===== src/rtl/gate_op_pipe.sv =====
// Bitwise gate-operation unit feeding a small in-order result buffer.
// Results are registered at the buffer head; y reads zero whenever no result is held.
module gate_op_pipe #(
  parameter int WIDTH = 8,
  parameter int DEPTH = 2
) (
  input  logic             clk,
  input  logic             rst,
  input  logic             in_valid,
  output logic             in_ready,
  input  logic [2:0]       op,
  input  logic [WIDTH-1:0] a,
  input  logic [WIDTH-1:0] b,
  output logic             out_valid,
  input  logic             out_ready,
  output logic [WIDTH-1:0] y,
  output logic [15:0]      out_count
);

  localparam int AW = (DEPTH > 1) ? $clog2(DEPTH) : 1;
  localparam logic [AW:0] DEPTH_C = (AW+1)'(DEPTH);

  function automatic logic [WIDTH-1:0] gate_f(
    input logic [2:0]       op_i,
    input logic [WIDTH-1:0] a_i,
    input logic [WIDTH-1:0] b_i
  );
    logic [WIDTH-1:0] r;
    case (op_i)
      3'd0:    r = ~a_i;
      3'd1:    r = a_i & b_i;
      3'd2:    r = a_i | b_i;
      3'd3:    r = a_i ^ b_i;
      3'd4:    r = ~(a_i & b_i);
      3'd5:    r = ~(a_i | b_i);
      3'd6:    r = ~(a_i ^ b_i);
      3'd7:    r = a_i;
      default: r = a_i;
    endcase
    return r;
  endfunction

  logic [WIDTH-1:0] mem_q [DEPTH];
  logic [AW-1:0]    wr_q, wr_d;
  logic [AW-1:0]    rd_q, rd_d;
  logic [AW:0]      cnt_q, cnt_d;
  logic             out_valid_q, out_valid_d;
  logic [WIDTH-1:0] y_q, y_d;
  logic [15:0]      out_count_q, out_count_d;
  logic             push_s, pop_s;
  logic [WIDTH-1:0] res_s;

  // Handshakes, pointer/occupancy update and look-ahead of the next head value.
  always_comb begin
    in_ready    = 1'b0;
    push_s      = 1'b0;
    pop_s       = 1'b0;
    res_s       = gate_f(op, a, b);
    wr_d        = wr_q;
    rd_d        = rd_q;
    cnt_d       = cnt_q;
    out_count_d = out_count_q;
    y_d         = {WIDTH{1'b0}};

    if (!rst && (cnt_q < DEPTH_C)) begin
      in_ready = 1'b1;
    end else begin
      in_ready = 1'b0;
    end
    push_s = in_valid && in_ready;
    pop_s  = out_valid_q && out_ready && !rst;

    if (push_s) begin
      wr_d = wr_q + AW'(1'b1);
    end else begin
      wr_d = wr_q;
    end

    if (pop_s) begin
      rd_d        = rd_q + AW'(1'b1);
      out_count_d = out_count_q + 16'd1;
    end else begin
      rd_d        = rd_q;
      out_count_d = out_count_q;
    end

    case ({push_s, pop_s})
      2'b10:   cnt_d = cnt_q + (AW+1)'(1'b1);
      2'b01:   cnt_d = cnt_q - (AW+1)'(1'b1);
      default: cnt_d = cnt_q;
    endcase

    out_valid_d = (cnt_d != '0);
    // The incoming result becomes the head when it lands where the read pointer will point.
    if (cnt_d == '0) begin
      y_d = {WIDTH{1'b0}};
    end else if (push_s && (wr_q == rd_d)) begin
      y_d = res_s;
    end else begin
      y_d = mem_q[rd_d];
    end
  end

  // Control state with synchronous reset.
  always_ff @(posedge clk) begin
    if (rst) begin
      wr_q        <= '0;
      rd_q        <= '0;
      cnt_q       <= '0;
      out_valid_q <= 1'b0;
      y_q         <= {WIDTH{1'b0}};
      out_count_q <= 16'd0;
    end else begin
      wr_q        <= wr_d;
      rd_q        <= rd_d;
      cnt_q       <= cnt_d;
      out_valid_q <= out_valid_d;
      y_q         <= y_d;
      out_count_q <= out_count_d;
    end
  end

  // Result storage; contents are masked by out_valid so need no reset.
  always_ff @(posedge clk) begin
    if (push_s) begin
      mem_q[wr_q] <= res_s;
    end
  end

  assign out_valid = out_valid_q;
  assign y         = y_q;
  assign out_count = out_count_q;

endmodule

===== config.mk =====
export PLATFORM = asap7
export DESIGN_NAME = gate_op_pipe
export DESIGN_NICKNAME = d
export VERILOG_FILES = /design/src/rtl/gate_op_pipe.sv
export SDC_FILE = /design/constraint.sdc
export NUM_CORES = 1
export LEC_CHECK = 0
export ABC_AREA = 1
export ABC_CLOCK_PERIOD_IN_PS = 250
export BUFFER_PORTS_ARGS = -buffer_cell BUFx4_ASAP7_75t_R
export CORE_MARGIN = 0.5
export CORE_UTILIZATION = 54
export CORNER = TC
export CTS_BUF_LIST = BUFx4_ASAP7_75t_R BUFx8_ASAP7_75t_R
export DETAILED_ROUTE_END_ITERATION = 8
export GPL_ROUTABILITY_DRIVEN = 0
export PLACE_DENSITY = 0.8
export SYNTH_ARGS = -nofsm -noshare
export SYNTH_HDL_FRONTEND = slang
export SYNTH_SLANG_ARGS = --single-unit

===== constraint.sdc =====
# times in ps, capacitances in fF
create_clock -name clk -period 250 [get_ports clk]
set_clock_uncertainty 10 [all_clocks]
set_input_delay 12.5 -clock clk [delete_from_list [all_inputs] [get_ports clk]]
set_output_delay 12.5 -clock clk [all_outputs]
set_load 10 [all_outputs]

==> results.tsv, run 1 <==
metric	value	unit
status	finished with violations	
violations	negative setup slack	
wirelength	827	um
maxSlewViolCount	0	
core	90.3	um2
layout_setup_ws	-13.4	ps
num_rows	35	
fin_util	0.690	
place_hpwl	671	um
fin_setup_tns	-112	ps
fmax	3800	MHz
yosys-top-cells-area	DFFHQNx1 (26%), NOR2x1 (21%), NAND2x1 (8.3%), NAND3x1 (6.4%), OAI21x1 (6.3%)	
h-tree-depth	2	
clockBufferDepth	2	
drt_iter0_markers	50	
yosysWarningCount	1	
rsz0062_at_grt	true	
fillCellCount	491	
finish.instance_area	62.3	um2
grt_first_pass_wirelength	1.43	mm
synth_common_cells	NOR2x1 (119), INVx1 (49), NAND2x1 (47)	
start_util	0.551	
vdd_ir_drop_max	6.00	mV
place_area	60.2	um2
hold_class	in2reg	
grt_pass1_vias	3476	
setup_viol	12	
diodes	0	
final_antenna_net_count	0	
worstSetupPathType	reg2reg	
synthCells	426	
clock_sinks	45	
pre_cts_ws	-18.8	ps
io_pins	49	
synth_flop_cell	DFFHQNx1	
vias	3581	
grt_max_degree	19	
gr-total-overflow	0	
area_growth	25.2	%
p_per_area	13400	mW/mm2
p_total	834	uW
nets	546	
synth_nets	449	
root_buffer	BUFx4	
synth_area_per_cell	0.117	um2
stdcell_count	593	
critPathCaptureType	flop	
critPathLaunchType	flop	
ys_seq_area_frac	0.264	
wl_per_cell	1.39	um
cts.clk_slew.worst_paths	25	ps
synthDistinctLibCells	22	
grt.total_usage	0.0967	
async_flop_share	0	
firstDrtPassIters	2	
die-area	112	um2
p_leak	54.8	nW
cts_tree	done	
synth_area_leader_cell	DFFHQNx1	
cap_violations	0	
insertion_delay	57	ps
yosys.area.top_type_share	0.264	
tightest_slew	111	ps
syn-cell-area	49.7	um2
whs	1.38	ps
via_per_inst	6.04	
ys_ff_latch	45	
max_slew_margin	0.654	
die_h	10.6	um
hold_violations	0	
period_share	1.05	
drive_gt1_frac	0.308	
cts_made_buffers	5	
arrival	305	ps
period_needed	263	ps
yosys.cell_count.top_type	NOR2x1	
required	291	ps
numPortBuffers	48	
die_w	10.6	um
drcViolationCount	0	
critPathMaxFanout	8	
dp_cells	578	
==> worst paths after layout <==
kind | slack (ps) | from | cells after the start | end
setup / recovery | -13 | out_valid | 10 | y[0]
hold / removal | 1 | in_valid | 4 | wr_q
setup reg to reg | -13 | out_valid | 10 | y[0]
hold reg to reg | 55 | out_count[11] | 2 | out_count[11]
==> per-layer routing <==
metal	GRT usage	vias up	wire (um)
M7	0	-	0
M6	0	0	0
M5	0.0237	0	23
M4	0.0156	30	50
M3	0.219	140	437
M2	0.206	1882	316
M1	-	1529	-
==> state kept, by name, indices dropped and copies added, names as in the netlist <==
register	cells
out_count	16
mem_q	16
rd_q	1
out_valid	1
y	8
cnt_q	2
wr_q	1
==> area by class of cell <==
cell class,count,area [um2],share of cell area
repair buffers,99,9.68,0.155
clock buffers,7,0.787,0.0126
flip-flops and latches,45,13.1,0.211
well taps,70,2.04,0.0328
multi-input cells,320,34.2,0.549
inverters,52,2.43,0.0391
==> cells by family (layout without fill, tap and decap cells) <==
family	Yosys count	in the layout	share of synthesized area
and+or+nand+nor	241	241	0.492
AOI/OAI and AO/OA	68	69	0.148
DFF	45	45	0.264
xor gates and xnor gates	10	10	0.0322
buffers and inverters	62	158	0.0648
==> placed cells by master, fill, tap and decap left out <==
master and n:
AND2x2 15, AND2x4 2, AND3x1 10, AO21x1 22, AOI211x1 1, AOI21x1 17
BUFx2 2, BUFx3 43, BUFx4 54, BUFx6f 6, BUFx8 1, DFFHQNx1 45
INVx1 43, INVx2 7, INVx3 2, NAND2x1 40, NAND2x2 12, NAND3x1 19
NAND3x2 2, NOR2x1 118, NOR2x2 4, NOR3x1 17, OA211x2 1, OAI21x1 28
OR3x1 2, XOR2x2 10
==> critical path, stage by stage, from the launching register on <==
cell and delay (ps):
DFFHQNx1 64, NOR2x2 24, NAND2x2 28, NOR2x2 21
NOR2x2 17, BUFx6f 25, NOR2x1 14, NOR2x1 15
NOR2x1 13, NOR2x1 13, NOR2x1 10
==> timing repair <==
item | 4_1_cts | 5_1_grt
endpoints found under the setup margin | 19 | 28
setup buffers | 4 | 1
cloned | 1 | 0
pin swaps | 24 | 9
hold endpoints to repair | 4 | 1
hold buffers | 1 | 1
resized for setup | 3 | 5
==> where the power goes <==
| part | leakage, nW | internal, mW | switching (mW) |
|---|---|---|---|
| sequential | 10.1 | 0.296 | 0.0306 |
| clock | 0.955 | 0.0568 | 0.0646 |
| combinational | 43.8 | 0.160 | 0.227 |
| total | 54.8 | 0.512 | 0.322 |
Note: power is estimated with default switching activity, not from simulation.
==> inputs of run 2 (changes only) <==
--- a/config.mk
+++ b/config.mk
@@ -11,7 +11,7 @@
 export CORE_MARGIN = 0.5
 export CORE_UTILIZATION = 54
 export CORNER = TC
-export CTS_BUF_LIST = BUFx4_ASAP7_75t_R BUFx8_ASAP7_75t_R
+export CTS_BUF_LIST = BUFx8_ASAP7_75t_R
 export DETAILED_ROUTE_END_ITERATION = 8
 export GPL_ROUTABILITY_DRIVEN = 0
 export PLACE_DENSITY = 0.8
==> run 2 against run 1 <==
  * The run still ends with negative setup slack unresolved
  * Non-clock buffer count down 2
  * Global-route usage about the same
  * Combinational power about the same
  * Fmax up 0.75%
  * Worst hold slack better by 11 ps
  * Die area unchanged
  * Core utilization about the same
  * Clock-buffer cell count down 1
  * Critical path depth up 1
  * First-iteration DRC count up 8.0%
  * Largest cell class unchanged
  * Largest power group unchanged
  * Highest routed layer unchanged
==> results.tsv, run 2 (synthesized netlist as in run 1, its figures left out) <==
metric	value	unit
arrival	287	ps
num_rows	35	
grt_pass1_vias	3508	
critPathMaxFanout	8	
whs	12.3	ps
p_int	542	uW
cts_tree	done	
drive_gt1_frac	0.304	
p_leak	55.1	nW
final_antenna_net_count	0	
rsz0062_at_grt	true	
fin_util	0.690	
p_clk_frac	0.172	
numPortBuffers	48	
die_w	10.6	um
wirelength	815	um
hold_class	in2reg	
grt.total_usage	0.0963	
period_needed	261	ps
cap_violations	0	
grt_max_degree	19	
drcViolationCount	0	
wl_per_cell	1.38	um
place_hpwl	671	um
cts_made_buffers	5	
vdd_ir_drop_max	6.17	mV
violations	negative setup slack	
root_buffer	BUFx8	
layout_setup_ws	-11.5	ps
max_slew_margin	0.655	
setup_viol	12	
hold_violations	0	
sw_frac_of_total	0.373	
layout_commonest_cell	NOR2x1	
drt_iter0_markers	54	
maxSlewViolCount	0	
start_util	0.551	
diodes	0	
worstSetupPathType	reg2reg	
tightest_slew	111	ps
area_growth	25.3	%
io_pins	49	
die_h	10.6	um
via_per_inst	5.94	
wl_m4	46	um
nets	543	
gr-total-overflow	0	
wl_m3	427	um
clock_sinks	45	
die-area	112	um2
clockBufferDepth	2	
critPathCaptureType	flop	
h-tree-depth	2	
vias	3505	
p_sw	322	uW
required	276	ps
grt_first_pass_wirelength	1.44	mm
seqPwrFrac	0.382	
status	finished with violations	
p_per_area	13900	mW/mm2
period_share	1.05	
insertion_delay	48	ps
core	90.3	um2
cts.clk_slew.worst_paths	17	ps
critPathLaunchType	flop	
firstDrtPassIters	4	
p_comb_frac	0.446	
mostFrequentLayoutCells	NOR2x1 (117), BUFx4 (48), DFFHQNx1 (45)	
m2_length	320	um
fmax	3820	MHz
p_total	863	uW
## run 2: what timing repair did
item	in CTS	in global routing
setup buffers	4	0
gates resized for setup	3	6
setup endpoints to repair	18	26
hold endpoints to repair	1	0
hold buffers	1	0
pin swaps	17	8
## run 2: cell type report
class | count | area, um2
Multi-Input combinational cell | 319 | 34.0
Fill cell | 491 | 28.0
Sequential cell | 45 | 13.1
Timing Repair Buffer | 97 | 9.58
Inverter | 52 | 2.43
Tap cell | 70 | 2.04
Clock buffer | 6 | 1.05
Clock inverter | 1 | 0.0437
## run 2: per-layer routing
| layer | vias up | GRT usage | share of wire |
|---|---|---|---|
| M7 | - | 0 | 0 |
| M6 | 0 | 0 | 0 |
| M5 | 0 | 0.0203 | 0.026 |
| M4 | 31 | 0.0124 | 0.056 |
| M3 | 131 | 0.217 | 0.52 |
| M2 | 1822 | 0.213 | 0.39 |
| M1 | 1521 | - | - |
## run 2: worst max-delay path: stages, from the launching register on
cell and delay [ps]:
DFFHQNx1 62, BUFx3 27, INVx3 9, NAND2x2 10, OAI21x1 23, NAND2x2 16, BUFx6f 26, NOR2x1 14
NOR2x1 13, NOR2x1 13, NOR2x1 12, NOR2x1 11
## run 2: path summary, 6_finish.rpt
check        slack (ps)     startpoint  cells past startpoint            end
max                 -11      out_valid                     11           y[0]
min                  12            rst                      4   out_count[5]
max reg2reg         -11      out_valid                     11           y[0]
min reg2reg          55  out_count[11]                      2  out_count[11]
## run 2: metrics by stage
| stage | setup TNS (ps) | cells | cell area, um2 | setup slack, ps |
|---|---|---|---|---|
| CTS | -106 | 590 | 62.0 | -13.1 |
| floorplan | -254 | 426 | 50.1 | -25.7 |
| finish | -88.4 | 590 | 62.3 | -11.5 |
| detailed placement | -222 | 578 | 60.2 | -18.8 |
| global placement | -151 | 578 | 60.2 | -13.2 |
| global route | -258 | 590 | 62.3 | -24.1 |
## run 2: power groups by stage
stage                     clock network [mW]  logic (mW)  registers (mW)
final                                  0.149       0.385           0.330
after global routing                   0.156       0.402           0.332
after CTS                              0.151       0.384           0.329
after detailed placement                   0       0.374           0.336
after global placement                     0       0.369           0.335
after floorplan                            0       0.288           0.336
==> inputs of run 3 (changes only) <==
--- a/config.mk
+++ b/config.mk
@@ -8,7 +8,6 @@
 export ABC_AREA = 1
 export ABC_CLOCK_PERIOD_IN_PS = 250
 export BUFFER_PORTS_ARGS = -buffer_cell BUFx4_ASAP7_75t_R
-export CORE_MARGIN = 0.5
 export CORE_UTILIZATION = 54
 export CORNER = TC
 export CTS_BUF_LIST = BUFx8_ASAP7_75t_R
==> run 3 against run 2 <==
  * The run still ends with negative setup slack unresolved
  * Wire length rose by 1.1%
  * Largest power group unchanged
  * Non-clock buffer count is 1 lower
  * Fmax rose by 0.80%
  * Worst hold slack lost 1.2 ps
  * Critical path type unchanged
==> results.tsv, run 3 (synthesized netlist as in run 1, its figures left out) <==
metric	value	unit
status	finished with violations	
violations	negative setup slack	
hold_violations	0	
diodes	0	
fmax	3850	MHz
required	283	ps
period_needed	259	ps
die_w	11.6	um
core	90.3	um2
rsz0062_at_grt	true	
cap_violations	0	
sw_frac_of_total	0.378	
fin_util	0.687	
fin_setup_tns	-74.7	ps
grt.total_usage	0.0806	
vdd_ir_drop_max	5.73	mV
final_antenna_net_count	0	
p_comb_frac	0.451	
p_total	841	uW
critPathMaxFanout	4	
stdcell_count	589	
wl_per_cell	1.40	um
root_buffer	BUFx8	
cts_tree	done	
reg2reg_depth	8	
grt_pass1_vias	3460	
critPathLaunchType	flop	
drive_gt1_frac	0.299	
layout_commonest_cell	NOR2x1	
nets	543	
cts.clk_slew.worst_paths	16	ps
place_hpwl	682	um
die-area	135	um2
clock_sinks	45	
setup_viol	9	
p_per_area	13600	mW/mm2
clockBufferDepth	2	
grt_max_degree	19	
numPortBuffers	48	
p_int	523	uW
min_path_cells	4	
period_share	1.04	
maxSlewViolCount	0	
layout_setup_ws	-9.42	ps
wirelength	824	um
vias	3451	
whs	11.1	ps
num_rows	35	
grt_first_pass_wirelength	1.48	mm
cts_made_buffers	5	
insertion_delay	48	ps
drcViolationCount	0	
worstSetupPathType	reg2reg	
h-tree-depth	2	
tightest_slew	107	ps
p_leak	54.6	nW
max_slew_margin	0.667	
io_pins	49	
seqPwrFrac	0.390	
p_clk_frac	0.160	
die_h	11.6	um
start_util	0.551	
hold_class	in2reg	
firstDrtPassIters	4	
mostFrequentLayoutCells	NOR2x1 (119), BUFx4 (48), DFFHQNx1 (45)	
dp_cells	578	
arrival	293	ps
drt_iter0_markers	40	
p_sw	318	uW
area_growth	24.6	%
gr-total-overflow	0	
critPathCaptureType	flop	
via_per_inst	5.86	
## run 3: cell types whose count changed in the layout (fill, tap and decap cells not counted), sizes merged
| cell | delta |
|---|---|
| OAI21 | +1 |
| BUF | -2 |
## run 3: path summary, 6_finish.rpt
check,startpoint,end,slack [ps]
setup / recovery,out_valid,out_count[4],-9
hold / removal,rst,rd_q,11
setup reg to reg,out_valid,out_count[4],-9
hold reg to reg,out_count[11],out_count[11],56
## run 3: repair_timing
action | in CTS | in global routing
hold buffers | 1 | 0
setup endpoints to repair | 24 | 18
cloned | 1 | 0
pin swaps | 11 | 6
gates resized for setup | 2 | 4
setup buffers | 3 | 0
endpoints found under the hold margin | 1 | 0
## run 3: per-layer routing
| layer | track usage | routed length (um) | share of wire | vias up |
|---|---|---|---|---|
| M7 | 0 | 0 | 0 | - |
| M6 | 0 | 0 | 0 | 0 |
| M5 | 0.0181 | 22 | 0.027 | 0 |
| M4 | 0.0207 | 51 | 0.062 | 27 |
| M3 | 0.171 | 419 | 0.51 | 107 |
| M2 | 0.180 | 330 | 0.40 | 1795 |
| M1 | - | - | - | 1522 |
## run 3: power by group through the flow
stage,sequential (mW),clock [mW],combinational (mW)
floorplan,0.336,0,0.288
global placement,0.335,0,0.367
detailed placement,0.336,0,0.371
CTS,0.328,0.136,0.380
global route,0.331,0.141,0.397
finish,0.328,0.134,0.379
## run 3: worst max-delay path: stages, from the launching register on
cell      delay (ps)
DFFHQNx1          61
BUFx3             27
INVx3              9
NAND2x2            9
NOR2x1            20
BUFx3             27
NAND2x1           17
OR3x1             35
OA211x2           37
## run 3: metrics by stage
stage	area [um2]	setup slack (ps)
after global routing	62.0	-20.5
final	62.0	-9.42
after CTS	61.8	-12.2
after floorplan	50.1	-25.7
after detailed placement	60.3	-15.8
after global placement	60.3	-12.8
## run 3: layout make-up
cell class	count	area [um2]
repair buffers	96	9.43
well taps	70	2.04
clock buffers	5	0.875
multi-input cells	320	34.0
fillers	481	28.3
inverters	52	2.43
clock inverters	1	0.0583
flip-flops and latches	45	13.1
